`config.mk`:
```
export PLATFORM = ihp-sg13g2
export DESIGN_NAME = riscv_fetch_stage_flat
export DESIGN_NICKNAME = d
export VERILOG_FILES = /design/src/rtl/riscv_fetch_pkg.sv /design/src/rtl/riscv_fetch_if.sv /design/src/rtl/fetch_fifo.sv /design/src/rtl/riscv_fetch_stage.sv /design/src/flat_wrapper.sv
export SDC_FILE = /design/constraint.sdc
export NUM_CORES = 1
export LEC_CHECK = 0
export BUFFER_PORTS_ARGS = -buffer_cell sg13g2_buf_2
export CAP_MARGIN = 20
export CORE_ASPECT_RATIO = 0.5
export CORE_MARGIN = 22
export CORE_UTILIZATION = 52
export CTS_BUF_LIST = sg13g2_buf_8
export DETAILED_ROUTE_END_ITERATION = 6
export PLACE_DENSITY = 0.87
export SLEW_MARGIN = 30
export SYNTH_ARGS = -nofsm -noshare
export SYNTH_HDL_FRONTEND = slang
export SYNTH_SLANG_ARGS = --single-unit
```
`constraint.sdc`:
```
create_clock -name clk -period 1.1 [get_ports clk]
set_input_delay 0 -clock clk [delete_from_list [all_inputs] [get_ports clk]]
set_output_delay 0 -clock clk [all_outputs]
set_load 0.03 [all_outputs]
```
`src/rtl/riscv_fetch_pkg.sv`:
```
// Shared types for the riscv_cpu instruction-fetch stage: FSM states, the
// {pc, instr} entry buffered between IF and ID, and a word-align helper.
package riscv_fetch_pkg;

  localparam int unsigned XLEN = 32;

  typedef enum logic [1:0] {
    IDLE,
    FETCH,
    WAIT,
    DRAIN
  } fetch_state_t;

  typedef struct packed {
    logic [XLEN-1:0] pc;
    logic [XLEN-1:0] instr;
  } fetch_entry_t;

  function automatic logic [XLEN-1:0] word_align(input logic [XLEN-1:0] addr);
    return {addr[XLEN-1:2], 2'b00};
  endfunction

endpackage

```
`src/rtl/riscv_fetch_if.sv`:
```
// IF-stage bus: instruction-memory req/rvalid handshake, EX/WB redirect and
// the valid/ready hand-off to ID. master = fetch stage, slave = environment.
interface riscv_fetch_if;
  import riscv_fetch_pkg::*;

  logic            imem_req;
  logic [XLEN-1:0] imem_addr;
  logic            imem_rvalid;
  logic [XLEN-1:0] imem_rdata;
  logic            redirect_valid;
  logic [XLEN-1:0] redirect_pc;
  logic            id_ready;
  logic            id_valid;
  logic [XLEN-1:0] id_instr;
  logic [XLEN-1:0] id_pc;

  modport master (
    output imem_req, imem_addr, id_valid, id_instr, id_pc,
    input  imem_rvalid, imem_rdata, redirect_valid, redirect_pc, id_ready
  );

  modport slave (
    input  imem_req, imem_addr, id_valid, id_instr, id_pc,
    output imem_rvalid, imem_rdata, redirect_valid, redirect_pc, id_ready
  );

endinterface

```
`src/rtl/fetch_fifo.sv`:
```
// IF/ID buffer: power-of-2 deep FIFO of fetch_entry_t with push/pop/flush.
// Registered: a pushed entry becomes visible at head_o the following cycle.
module fetch_fifo
  import riscv_fetch_pkg::*;
#(
  parameter  int unsigned FIFO_DEPTH = 2,
  localparam int unsigned PTR_W      = $clog2(FIFO_DEPTH),
  localparam int unsigned CNT_W      = PTR_W + 1
) (
  input  logic             clk,
  input  logic             rst,
  input  logic             push_i,
  input  logic             pop_i,
  input  logic             flush_i,
  input  fetch_entry_t     data_i,
  output logic [CNT_W-1:0] count_o,
  output fetch_entry_t     head_o
);

  fetch_entry_t     mem_q [FIFO_DEPTH];
  logic [PTR_W-1:0] wr_ptr_q;
  logic [PTR_W-1:0] rd_ptr_q;
  logic [CNT_W-1:0] count_q;

  // NOTE: sequential state uses <= so every register samples pre-edge values.
  always_ff @(posedge clk or negedge rst) begin
    if (!rst) begin
      // NOTE: storage is reset as well so id_pc/id_instr read zero out of reset.
      for (int i = 0; i < FIFO_DEPTH; i++) mem_q[i] <= '0;
      wr_ptr_q <= '0;
      rd_ptr_q <= '0;
      count_q  <= '0;
    end else if (flush_i) begin
      wr_ptr_q <= '0;
      rd_ptr_q <= '0;
      count_q  <= '0;
    end else begin
      if (push_i) begin
        mem_q[wr_ptr_q] <= data_i;
        wr_ptr_q        <= wr_ptr_q + PTR_W'(1);
      end
      if (pop_i) rd_ptr_q <= rd_ptr_q + PTR_W'(1);
      count_q <= count_q + CNT_W'(push_i) - CNT_W'(pop_i);
    end
  end

  assign count_o = count_q;
  assign head_o  = mem_q[rd_ptr_q];

  // The fetch FSM only issues when a slot is guaranteed, so a full push is a bug.
  a_no_overflow: assert property (@(posedge clk) disable iff (!rst)
    (push_i && !flush_i) |-> (count_q < CNT_W'(FIFO_DEPTH) || pop_i));

endmodule

```
`src/rtl/riscv_fetch_stage.sv`:
```
// IF stage: owns the PC, issues one-at-a-time word fetches, buffers responses
// for ID and handles redirects. `define RISCV_FETCH_PERF_EN adds perf counters.
module riscv_fetch_stage
  import riscv_fetch_pkg::*;
#(
  parameter logic [XLEN-1:0] RESET_PC   = '0,
  parameter int unsigned     FIFO_DEPTH = 2
) (
  input  logic               clk,
  input  logic               rst,
  riscv_fetch_if.master      bus
`ifdef RISCV_FETCH_PERF_EN
  ,
  output logic [31:0]        perf_stall_cnt,
  output logic [31:0]        perf_flush_cnt
`endif
);

  localparam int unsigned CNT_W = $clog2(FIFO_DEPTH) + 1;

  fetch_state_t     state_q;
  logic [XLEN-1:0]  pc_q;
  logic [XLEN-1:0]  inflight_pc_q;
  logic [CNT_W-1:0] count;
  logic [CNT_W-1:0] count_next;
  fetch_entry_t     head;
  fetch_entry_t     push_entry;
  logic             id_valid;
  logic             push;
  logic             pop;
  logic             space;
  logic             issue;

  assign id_valid   = (count != '0);
  assign pop        = id_valid && bus.id_ready && !bus.redirect_valid;
  assign push       = (state_q == WAIT) && bus.imem_rvalid && !bus.redirect_valid;
  assign push_entry = '{pc: inflight_pc_q, instr: bus.imem_rdata};

  // Space looks at the occupancy after this cycle, so a same-cycle pop frees a slot.
  always_comb begin
    // NOTE: every output gets a default first so no path infers a latch.
    count_next = count + CNT_W'(push) - CNT_W'(pop);
    space      = (count_next < CNT_W'(FIFO_DEPTH));
    issue      = 1'b0;
    if (!bus.redirect_valid) begin
      unique case (state_q)
        FETCH:   issue = space;
        WAIT:    issue = bus.imem_rvalid && space;
        default: issue = 1'b0;
      endcase
    end
  end

  always_ff @(posedge clk or negedge rst) begin
    if (!rst) begin
      state_q       <= IDLE;
      pc_q          <= RESET_PC;
      inflight_pc_q <= RESET_PC;
    end else begin
      if (bus.redirect_valid) begin
        pc_q <= word_align(bus.redirect_pc);
      end else if (issue) begin
        pc_q          <= pc_q + XLEN'(4);
        inflight_pc_q <= pc_q;
      end
      unique case (state_q)
        IDLE:  state_q <= FETCH;
        FETCH: if (issue) state_q <= WAIT;
        WAIT: begin
          // A redirect with no response yet leaves a stale word in flight.
          if (bus.redirect_valid)   state_q <= bus.imem_rvalid ? FETCH : DRAIN;
          else if (bus.imem_rvalid) state_q <= issue ? WAIT : FETCH;
        end
        DRAIN: if (bus.imem_rvalid) state_q <= FETCH;
        default: state_q <= IDLE;
      endcase
    end
  end

  fetch_fifo #(.FIFO_DEPTH(FIFO_DEPTH)) u_fifo (
    .clk     (clk),
    .rst     (rst),
    .push_i  (push),
    .pop_i   (pop),
    .flush_i (bus.redirect_valid),
    .data_i  (push_entry),
    .count_o (count),
    .head_o  (head)
  );

  assign bus.imem_req  = issue;
  assign bus.imem_addr = pc_q;
  assign bus.id_valid  = id_valid;
  assign bus.id_instr  = head.instr;
  assign bus.id_pc     = head.pc;

`ifdef RISCV_FETCH_PERF_EN
  logic [31:0] stall_cnt_q;
  logic [31:0] flush_cnt_q;

  always_ff @(posedge clk or negedge rst) begin
    if (!rst) begin
      stall_cnt_q <= '0;
      flush_cnt_q <= '0;
    end else begin
      if (id_valid && !bus.id_ready && stall_cnt_q != '1) stall_cnt_q <= stall_cnt_q + 32'd1;
      if (bus.redirect_valid && flush_cnt_q != '1)        flush_cnt_q <= flush_cnt_q + 32'd1;
    end
  end

  assign perf_stall_cnt = stall_cnt_q;
  assign perf_flush_cnt = flush_cnt_q;
`endif

endmodule
```
`src/flat_wrapper.sv`:
```
// flat-port wrapper written by rule: the top's interface ports become plain ports
module riscv_fetch_stage_flat import riscv_fetch_pkg::*;
#(
  parameter logic [XLEN-1:0] RESET_PC   = '0,
  parameter int unsigned     FIFO_DEPTH = 2
)
  (clk, rst, bus_imem_req, bus_imem_addr, bus_id_valid, bus_id_instr, bus_id_pc, bus_imem_rvalid, bus_imem_rdata, bus_redirect_valid, bus_redirect_pc, bus_id_ready);
  riscv_fetch_if bus_i ();
  input  logic clk;
  input  logic rst;
  output wire logic [$bits(bus_i.imem_req)-1:0] bus_imem_req;
  output wire logic [$bits(bus_i.imem_addr)-1:0] bus_imem_addr;
  output wire logic [$bits(bus_i.id_valid)-1:0] bus_id_valid;
  output wire logic [$bits(bus_i.id_instr)-1:0] bus_id_instr;
  output wire logic [$bits(bus_i.id_pc)-1:0] bus_id_pc;
  input wire logic [$bits(bus_i.imem_rvalid)-1:0] bus_imem_rvalid;
  input wire logic [$bits(bus_i.imem_rdata)-1:0] bus_imem_rdata;
  input wire logic [$bits(bus_i.redirect_valid)-1:0] bus_redirect_valid;
  input wire logic [$bits(bus_i.redirect_pc)-1:0] bus_redirect_pc;
  input wire logic [$bits(bus_i.id_ready)-1:0] bus_id_ready;
  assign bus_imem_req = bus_i.imem_req;
  assign bus_imem_addr = bus_i.imem_addr;
  assign bus_id_valid = bus_i.id_valid;
  assign bus_id_instr = bus_i.id_instr;
  assign bus_id_pc = bus_i.id_pc;
  assign bus_i.imem_rvalid = bus_imem_rvalid;
  assign bus_i.imem_rdata = bus_imem_rdata;
  assign bus_i.redirect_valid = bus_redirect_valid;
  assign bus_i.redirect_pc = bus_redirect_pc;
  assign bus_i.id_ready = bus_id_ready;
  riscv_fetch_stage #(.RESET_PC(RESET_PC), .FIFO_DEPTH(FIFO_DEPTH)) u_core (.clk(clk), .rst(rst), .bus(bus_i));
endmodule
```
==> flow_summary.yaml, run 1 <==
outcome:
  status: "finished, violations left"
  violations: "fanout limit, setup timing"
synthesis:
  ys_seq_area_frac: 0.5830
  avgSynthCellArea_um2: 23.86
  synth_area_leaders: "dfrbpq_1, mux2_1, xnor2_1"
  netlist_area_um2: 15960
  synth_top_area_frac: 0.5830
  synthTopCellsByCount: "mux2_1, dfrbpq_1, nand2_1"
  synth.distinct_cells: 32
  synth_most_common_cell: "mux2_1"
  synthCells: 669
  yosysWarnings: 1
  yosysTopAreaCell: "dfrbpq_1"
  synth_top_flop_cell: "dfrbpq_1"
  ys_ff_latch: 190
worst_setup_path:
  critical_path_buf_inv_count: 3
  cp.depth: 9
  crit_slowest_cell: "nand4_1"
  criticalPathCategory: "flop to flop"
  cp_top_family: "simple AND/OR/NAND/NOR gates"
  worstPathArrival_ns: 1.73
  endpoint_kind: "flop"
  reg2reg_slack_ns: -0.46
  path_max_fanout: 8
  startpoint_type: "flop"
  cpPeakStageDelay_ns: 0.22
  worst-endpoint-required_ns: 1.27
  path_cells: "nand4_1, nor4_2, buf_8, buf_16, buf_1, nand2_2, a21oi_2, xnor2_1, o21ai_1"
  reg2regPathDepth: 9
clock_tree:
  cts_tree: "built"
  clk_path_buf_depth: 3
  clk_latency_ns: 0.32
  htree_levels: 5
  cts_inserted_buffers: 49
  cts.sinks: 190
  clk_pin_slew_ns: 0.03
  cts_root_buf: "buf_8"
floorplanning:
  io_pins: 167
  coreArea_um2: 29960
  dieArea_um2: 48990
  core.rowCount: 32
  die_y_um: 167.9
  tap_cells: 0
  die_w_um: 291.8
  start_util: 0.5329
min_path:
  hp-class: "input pin to flop"
  min_path_cells: 3
routing:
  vias: 8264
  drt-pass1-iter-count: 5
  metal2_length_um: 26290
  vias_per_cell: 7.472
  routed_wl_um: 51400
  final_antenna_net_count: 0
  post_drt_wl_per_cell_um: 46.47
  wl_metal4_um: 7767
  drcViolationCount: 0
  drt-initial-drc-count: 921
  wl_metal3_um: 17200
timing:
  fin_ws_ns: -0.4558
  hold_violations: 0
  slew_violations: 0
  fmax_mhz: 642.7
  clock_skew_ns: 0.01635
  hold_ws_ns: 0.07600
  tightest_slew_ns: 0.2699
  drv_fanout: 1
  layout_worst_path_cycle_share: 1.414
  rsz0062_at_grt: "true"
  slew_headroom: 0.8923
  finalSetupViolCount: 190
  period_minus_slack_ns: 1.556
grt:
  metal4_usage: 0.01791
  gr-total-overflow: 0
  grt.metal3_usage: 0.1402
  grt_use_total: 0.1151
  grt_first_pass_wirelength_um: 63600
  grt_use_metal2: 0.3260
  grt_max_degree: 17
  grt_pass1_vias: 7603
  antenna_found_initial: 0
  top_usage_layer: "Metal2"
cells_and_area:
  final-seq-area_um2: 9337
  layout-drive-gt1-share: 0.3526
  final_util: 0.7738
  final_nets: 1170
  diodes: 0
  fill_cells: 879
  area_growth_pct: 45.21
  fin_cells: 1106
  multi_input_area_um2: 6191
  design_area_um2: 23180
placed_design:
  place_congestion: 0.5103
  dpl_cell_area_um2: 18820
  dp_hpwl_um: 24380
  io_buffers: 160
  dp.cells: 935
power:
  fin_total_pwr_mw: 27.86
  pwr_density_cell_nw_per_um2: 1202
  ir_worst_vdd_v: 0.01248
  p_leak_nw: 726.1
run:
  max-cap-violations: 0
## metal layers
metal,share of wire,vias up
Metal3,0.33,758
Metal2,0.51,4100
Metal5,0.0026,-
Metal1,-,3382
Metal4,0.15,24
## sequential cells by signal (all words and copies together), names as in the netlist
register                flops
u_core.u_fifo.mem_q       124
u_core.state_q              2
u_core.bus.imem_addr       30
u_core.u_fifo.count_o       2
u_core.inflight_pc_q       30
u_core.u_fifo.wr_ptr_q      1
u_core.u_fifo.rd_ptr_q      1
## final cells by class
cell class	count	share of cell area
Sequential cell	190	0.4028
Timing Repair Buffer	429	0.2748
Multi-Input combinational cell	417	0.2670
Clock buffer	49	0.04986
Inverter	10	0.002661
Clock inverter	7	0.001644
Tie cell	4	0.001252
## worst min-delay path, delay by kind of cell
kind | cells | cell delay (ns)
buf+inv | 2 | 0.29
simple gates | 1 | 0.06
## repair_timing
action / CTS / global route
hold buffers: 63 / 1
resized for setup: 106 / 96
setup endpoints to repair: 220 / 233
pin swaps: 16 / 26
hold endpoints to repair: 95 / 1
setup buffers: 39 / 29
cloned: 0 / 0
## path summary, 6_finish.rpt
kind,to,from
max,u_core.bus.imem_addr[14]$_DFFE_PN0P_,u_core.bus.imem_addr[2]$_DFFE_PN0P_
min,u_core.u_fifo.wr_ptr_q$_DFFE_PN0P_,bus_redirect_valid
max reg2reg,u_core.bus.imem_addr[14]$_DFFE_PN0P_,u_core.bus.imem_addr[2]$_DFFE_PN0P_
min reg2reg,u_core.u_fifo.mem_q[11]$_DFFE_PN0P_,u_core.u_fifo.mem_q[11]$_DFFE_PN0P_
max in group asynchronous,u_core.u_fifo.mem_q[95]$_DFFE_PN0P_,rst
min in group asynchronous,u_core.bus.imem_addr[9]$_DFFE_PN0P_,rst
## through the flow
step / setup TNS, ns / setup WS, ns
after floorplan: -2.568 / -0.1490
after global placement: -16.30 / -0.1792
after detailed placement: -23.01 / -0.4417
after global routing: -57.85 / -0.5303
after CTS: -21.07 / -0.2050
final: -47.35 / -0.4558
## power by group
group	total [mW]	internal (mW)	switching (mW)
sequential	13.5	12.4	1.14
combinational	8.87	4.55	4.32
clock	5.49	3.29	2.20
## cells in the final DEF (no fill, tap or decap), types with 4 or more instances in the layout
cell / netlist / final
nand4_1: 12 / 12
xor2_1: 5 / 5
nor3_2: 1 / 5
buf_2: 17 / 155
buf_4: 3 / 33
buf_1: 22 / 93
tielo: 1 / 4
dfrbpq_2: 0 / 16
mux2_1: 218 / 217
a21oi_2: 9 / 34
o21ai_1: 30 / 30
buf_8: 8 / 97
nand2b_1: 5 / 4
nand2_1: 38 / 35
xnor2_1: 28 / 28
inv_1: 9 / 15
and2_1: 4 / 4
nand3_1: 13 / 13
nor2_1: 8 / 7
dfrbpq_1: 190 / 174
buf_16: 1 / 36
dlygate4sd3_1: 0 / 64
## logic make-up (layout without fill, tap and decap cells)
logic type,Yosys count,count (layout),synth area share
buffers and inverters,61,495,0.04057
multiplexers,219,219,0.2490
flip-flops,190,190,0.5830
AO/OA/AOI/OAI,67,67,0.04182
AND/OR/NAND/NOR,98,98,0.05512
XOR/XNOR,33,33,0.03000
other,1,4,0.0004546
Power figures use the tool's default switching activity.
==> run 2, diff against run 1 <==
--- a/config.mk
+++ b/config.mk
@@ -7,12 +7,14 @@
 export LEC_CHECK = 0
 export BUFFER_PORTS_ARGS = -buffer_cell sg13g2_buf_2
 export CAP_MARGIN = 20
+export CELL_PAD_IN_SITES_DETAIL_PLACEMENT = 0
+export CELL_PAD_IN_SITES_GLOBAL_PLACEMENT = 2
 export CORE_ASPECT_RATIO = 0.5
 export CORE_MARGIN = 22
-export CORE_UTILIZATION = 52
+export CORE_UTILIZATION = 37
 export CTS_BUF_LIST = sg13g2_buf_8
 export DETAILED_ROUTE_END_ITERATION = 6
-export PLACE_DENSITY = 0.87
+export PLACE_DENSITY = 0.86
 export SLEW_MARGIN = 30
 export SYNTH_ARGS = -nofsm -noshare
 export SYNTH_HDL_FRONTEND = slang
==> flow_summary.yaml, run 2 (synthesis gave the netlist of run 1 again) <==
placed_design:
  place_congestion: 0.4911
  dp_hpwl_um: 25860
  io_buffers: 160
clock_tree:
  clk_latency_ns: 0.31
  clk_pin_slew_ns: 0.03
  cts.sinks: 190
  htree_levels: 5
  clk_path_buf_depth: 3
  cts_inserted_buffers: 49
  cts_tree: "built"
  cts_root_buf: "buf_8"
floorplanning:
  io_pins: 167
  coreArea_um2: 42130
  die_w_um: 337.8
  tap_cells: 0
  start_util: 0.3790
  dieArea_um2: 64470
  core.rowCount: 38
  die_y_um: 190.9
cells_and_area:
  final_util: 0.5454
  layout_commonest_cell: "mux2_1"
  area_growth_pct: 43.90
  largest_register_ffs: 124
  regMostFlops: "u_core.u_fifo.mem_q"
  final_cell_mix: "mux2_1, dfrbpq_1, buf_2, buf_8, buf_1"
  diodes: 0
  layout-drive-gt1-share: 0.3537
  final_nets: 1162
routing:
  routed_wl_um: 35180
  vias: 6369
  final_antenna_net_count: 0
  drt-initial-drc-count: 212
  drt-pass1-iter-count: 4
  vias_per_cell: 5.806
  post_drt_wl_per_cell_um: 32.07
  drcViolationCount: 0
timing:
  layout_worst_path_cycle_share: 1.173
  fin_tns_setup_ns: -12.80
  finalSetupViolCount: 172
  fin_ws_ns: -0.1901
  clock_skew_ns: 0.007968
  rsz0062_at_grt: "true"
  drv_fanout: 1
  fmax_mhz: 775.2
  hold_violations: 0
  tightest_slew_ns: 0.2298
  slew_violations: 0
  period_minus_slack_ns: 1.290
  slew_headroom: 0.9084
grt:
  antenna_found_initial: 0
  grt_pass1_vias: 7017
  gr-total-overflow: 0
  grt_use_total: 0.07037
  grt_max_degree: 17
  grt_first_pass_wirelength_um: 52410
worst_setup_path:
  endpoint_kind: "flop"
  worstPathArrival_ns: 1.48
  startpoint_type: "flop"
  path_max_fanout: 6
  setup.worst_path.start: "u_core.state_q[0]$_DFFE_PN0P_"
  worstReg2RegStart: "u_core.state_q[0]$_DFFE_PN0P_"
  criticalPathCategory: "flop to flop"
  worst-endpoint-required_ns: 1.29
power:
  p_clk_frac: 0.199
  swShare: 0.2432
  power.switching_mw: 6.458
  p_leak_nw: 1443
  combPwrFrac: 0.304
  power_frac_seq: 0.497
  pwr_density_cell_nw_per_um2: 1156
  internal-power_mw: 20.10
  ir_worst_vdd_v: 0.01384
min_path:
  min_from: "bus_redirect_valid"
  hp-class: "input pin to flop"
outcome:
  violations: "fanout limit, setup timing"
  status: "finished, violations left"
run:
  max-cap-violations: 0
[run 2: critical path: stages (launching register included)]
cell and delay [ns]:
dfrbpq_2 0.18, nand3b_1 0.10, buf_4 0.10, o21ai_1 0.15, a21oi_2 0.13, buf_8 0.11
buf_1 0.07, a21oi_2 0.06, xor2_1 0.14, mux2_1 0.11
[run 2: metrics by stage]
| step | hold WS, ns | cell area [um2] | power (mW) | std cells | setup slack [ns] |
|---|---|---|---|---|---|
| 6_report | 0.02364 | 22970 | 26.56 | 1097 | -0.1901 |
| 3_3_place_gp | 0.1714 | 18950 | 19.78 | 941 | -0.1658 |
| 5_1_grt | 0.008607 | 22970 | 27.59 | 1097 | -0.3028 |
| 4_1_cts | 0.001607 | 22330 | 26.03 | 1081 | -0.1742 |
| 2_1_floorplan | 0.09701 | 16060 | 17.36 | 672 | -0.1490 |
| 3_5_place_dp | 0.1741 | 18950 | 19.94 | 941 | -0.2100 |
[run 2: worst paths after layout]
check	depth (start not counted)	slack, ns	end
hold / removal	3	0.02	u_core.u_fifo.count_o[0]$_DFF_PN0_
setup / recovery	9	-0.19	u_core.bus.imem_addr[21]$_DFFE_PN0P_
min in group asynchronous	2	0.12	u_core.u_fifo.mem_q[57]$_DFFE_PN0P_
max in group asynchronous	3	0.65	u_core.u_fifo.mem_q[119]$_DFFE_PN0P_
setup reg to reg	9	-0.19	u_core.bus.imem_addr[21]$_DFFE_PN0P_
hold reg to reg	1	0.31	u_core.u_fifo.mem_q[9]$_DFFE_PN0P_
[run 2: routing by layer]
layer   track usage  vias to the layer above  wire length (um)
Metal3       0.1013                       67             13580
Metal1            -                     3364                 -
Metal2       0.1898                     2938             21360
Metal5            0                        -                 0
Metal4            0                        0               244
[run 2: repair_timing]
action | in CTS | in global routing
pin swaps | 8 | 23
setup endpoints to repair | 242 | 236
hold buffers | 63 | 0
setup buffers | 23 | 24
cloned | 0 | 0
resized for setup | 101 | 83
hold endpoints to repair | 95 | 0
[run 2: power by group through the flow]
stage | Clock (mW) | Combinational [mW] | Sequential, mW
2_1_floorplan | 0 | 4.23 | 13.1
3_3_place_gp | 0 | 6.60 | 13.2
3_5_place_dp | 0 | 6.67 | 13.3
4_1_cts | 5.34 | 7.49 | 13.2
5_1_grt | 5.63 | 8.58 | 13.4
6_report | 5.28 | 8.08 | 13.2
[run 2: area by class of cell]
type                            count  area (um2)
Clock buffer                       49        1156
Clock inverter                      6       32.66
Fill cell                        2110       19150
Inverter                           10       61.69
Multi-Input combinational cell    417        6185
Sequential cell                   190        9337
Tie cell                            4       29.03
Timing Repair Buffer              421        6173
==> run 3, diff against run 2 <==
--- a/config.mk
+++ b/config.mk
@@ -15,6 +15,7 @@
 export CTS_BUF_LIST = sg13g2_buf_8
 export DETAILED_ROUTE_END_ITERATION = 6
 export PLACE_DENSITY = 0.86
+export REMOVE_ABC_BUFFERS = 1
 export SLEW_MARGIN = 30
 export SYNTH_ARGS = -nofsm -noshare
 export SYNTH_HDL_FRONTEND = slang
==> flow_summary.yaml, run 3 (synthesis gave the netlist of run 1 again) <==
outcome:
  status: "finished, violations left"
  violations: "fanout limit, setup timing"
worst_setup_path:
  setup.worst_path.start: "u_core.bus.imem_addr[2]$_DFFE_PN0P_"
  reg2reg_to: "u_core.bus.imem_addr[26]$_DFFE_PN0P_"
  reg2reg_slack_ns: -0.20
  path_max_fanout: 8
  endpoint_kind: "flop"
  crit_slowest_cell: "dfrbpq_1"
  crit_end: "u_core.bus.imem_addr[26]$_DFFE_PN0P_"
  worstReg2RegStart: "u_core.bus.imem_addr[2]$_DFFE_PN0P_"
  path_cells: "nand4_1, nor4_2, buf_8, buf_1, buf_8, nand2_2, a21oi_2, xor2_1, mux2_1"
  worstPathArrival_ns: 1.48
  startpoint_type: "flop"
  worst-endpoint-required_ns: 1.28
  cp_common_cell: "buf_8"
  criticalPathCategory: "flop to flop"
  reg2regPathDepth: 9
  cpPeakStageDelay_ns: 0.18
timing:
  clock_skew_ns: 0.008372
  hold_violations: 0
  layout_worst_path_cycle_share: 1.183
  slew_violations: 0
  fmax_mhz: 768.8
  slew_headroom: 0.9128
  period_minus_slack_ns: 1.301
  rsz0062_at_grt: "true"
  tightest_slew_ns: 0.2185
  finalSetupViolCount: 149
  drv_fanout: 1
  fin_ws_ns: -0.2008
clock_tree:
  clk_pin_slew_ns: 0.03
  cts_inserted_buffers: 49
  htree_levels: 5
  cts_root_buf: "buf_8"
  cts_tree: "built"
  clk_path_buf_depth: 3
  cts.sinks: 190
  clk_latency_ns: 0.31
grt:
  grt_use_total: 0.07055
  grt_max_degree: 17
  antenna_found_initial: 0
  gr-total-overflow: 0
  grt_pass1_vias: 7103
  grt_first_pass_wirelength_um: 52900
floorplanning:
  start_util: 0.3790
  coreArea_um2: 42130
  tap_cells: 0
  die_w_um: 337.8
  io_pins: 167
  dieArea_um2: 64470
  die_y_um: 190.9
  core.rowCount: 38
power:
  pwr_density_cell_nw_per_um2: 1166
  p_leak_nw: 1434
  ir_worst_vdd_v: 0.01769
run:
  max-cap-violations: 0
routing:
  drcViolationCount: 0
  vias_per_cell: 5.838
  final_antenna_net_count: 0
  vias: 6445
  routed_wl_um: 35200
  drt-initial-drc-count: 283
  post_drt_wl_per_cell_um: 31.88
  drt-pass1-iter-count: 4
cells_and_area:
  layout_commonest_cell: "mux2_1"
  fill_cells: 2063
  fin_cells: 1104
  largest_register_ffs: 124
  area_growth_pct: 45.95
  regMostFlops: "u_core.u_fifo.mem_q"
  diodes: 0
  final_cell_mix: "mux2_1, dfrbpq_1, buf_2, buf_1, buf_8"
  design_area_um2: 23300
  final_nets: 1173
  final_util: 0.5531
  layout-drive-gt1-share: 0.3351
placed_design:
  dp.cells: 942
  place_congestion: 0.4766
  dpl_cell_area_um2: 18810
  dp_hpwl_um: 25390
  post-place-ws_ns: -0.1874
  io_buffers: 160
min_path:
  hp-class: "input pin to flop"
  min_path_cells: 4
[run 3: cell types whose count changed in the layout (fill, tap and decap cells not counted), moves of 4 or more]
cell,before,now
mux2_1,218,214
buf_1,87,100
buf_2,151,155
dfrbpq_1,174,189
buf_4,40,24
buf_16,31,43
mux2_2,1,5
dfrbpq_2,16,1
[run 3: per-layer routing]
metal / routed length [um] / track usage / up-vias
Metal5: 0 / 0 / -
Metal3: 12770 / 0.09535 / 73
Metal4: 434 / 0.0005357 / 0
Metal2: 22000 / 0.1977 / 2986
Metal1: - / - / 3386
[run 3: critical path: cells and delay by family (launching register included)]
family,cells,cell delay [ns]
flops,1,0.18
buf+inv,3,0.30
mux,1,0.12
simple gates,3,0.38
compound gates,1,0.07
xor+xnor,1,0.12
[run 3: worst min-delay path by stage]
stage | start | end
after floorplan | bus_redirect_valid | u_core.u_fifo.count_o[0]$_DFF_PN0_
final | bus_id_ready | u_core.u_fifo.rd_ptr_q$_DFFE_PN0P_
after CTS | bus_id_ready | u_core.u_fifo.rd_ptr_q$_DFFE_PN0P_
after global placement | bus_redirect_pc[24] | u_core.bus.imem_addr[24]$_DFFE_PN0P_
after detailed placement | bus_redirect_pc[23] | u_core.bus.imem_addr[23]$_DFFE_PN0P_
after global routing | bus_id_ready | u_core.u_fifo.rd_ptr_q$_DFFE_PN0P_
[run 3: metrics by stage]
step           hold WS, ns  TNS [ns]  power, mW
5_1_grt            0.03379    -26.13      28.19
4_1_cts            0.01633    -14.26      26.29
3_5_place_dp        0.1684    -17.74      19.98
3_3_place_gp        0.1672    -14.97      19.84
2_1_floorplan      0.05585   -425.86      17.25
6_report           0.03656    -12.49      27.17
[run 3: final cells by class]
type,count,area (um2),share of cell area
Clock buffer,49,1156,0.04960
Clock inverter,2,10.89,0.0004672
Tie cell,4,29.03,0.001246
Multi-Input combinational cell,417,6178,0.2651
Sequential cell,190,9310,0.3995
Inverter,10,56.25,0.002414
Timing Repair Buffer,432,6561,0.2816
[run 3: timing repair]
action / in CTS / in global routing
pin swaps: 13 / 33
setup endpoints to repair: 236 / 231
setup buffers: 25 / 24
hold buffers: 64 / 0
hold endpoints to repair: 96 / 0
gates cloned: 0 / 0
gates resized for setup: 122 / 69
[run 3: power by group]
part,internal (mW),switching (mW)
clock,3.27,1.95
sequential,12.3,0.828
combinational,5.03,3.76
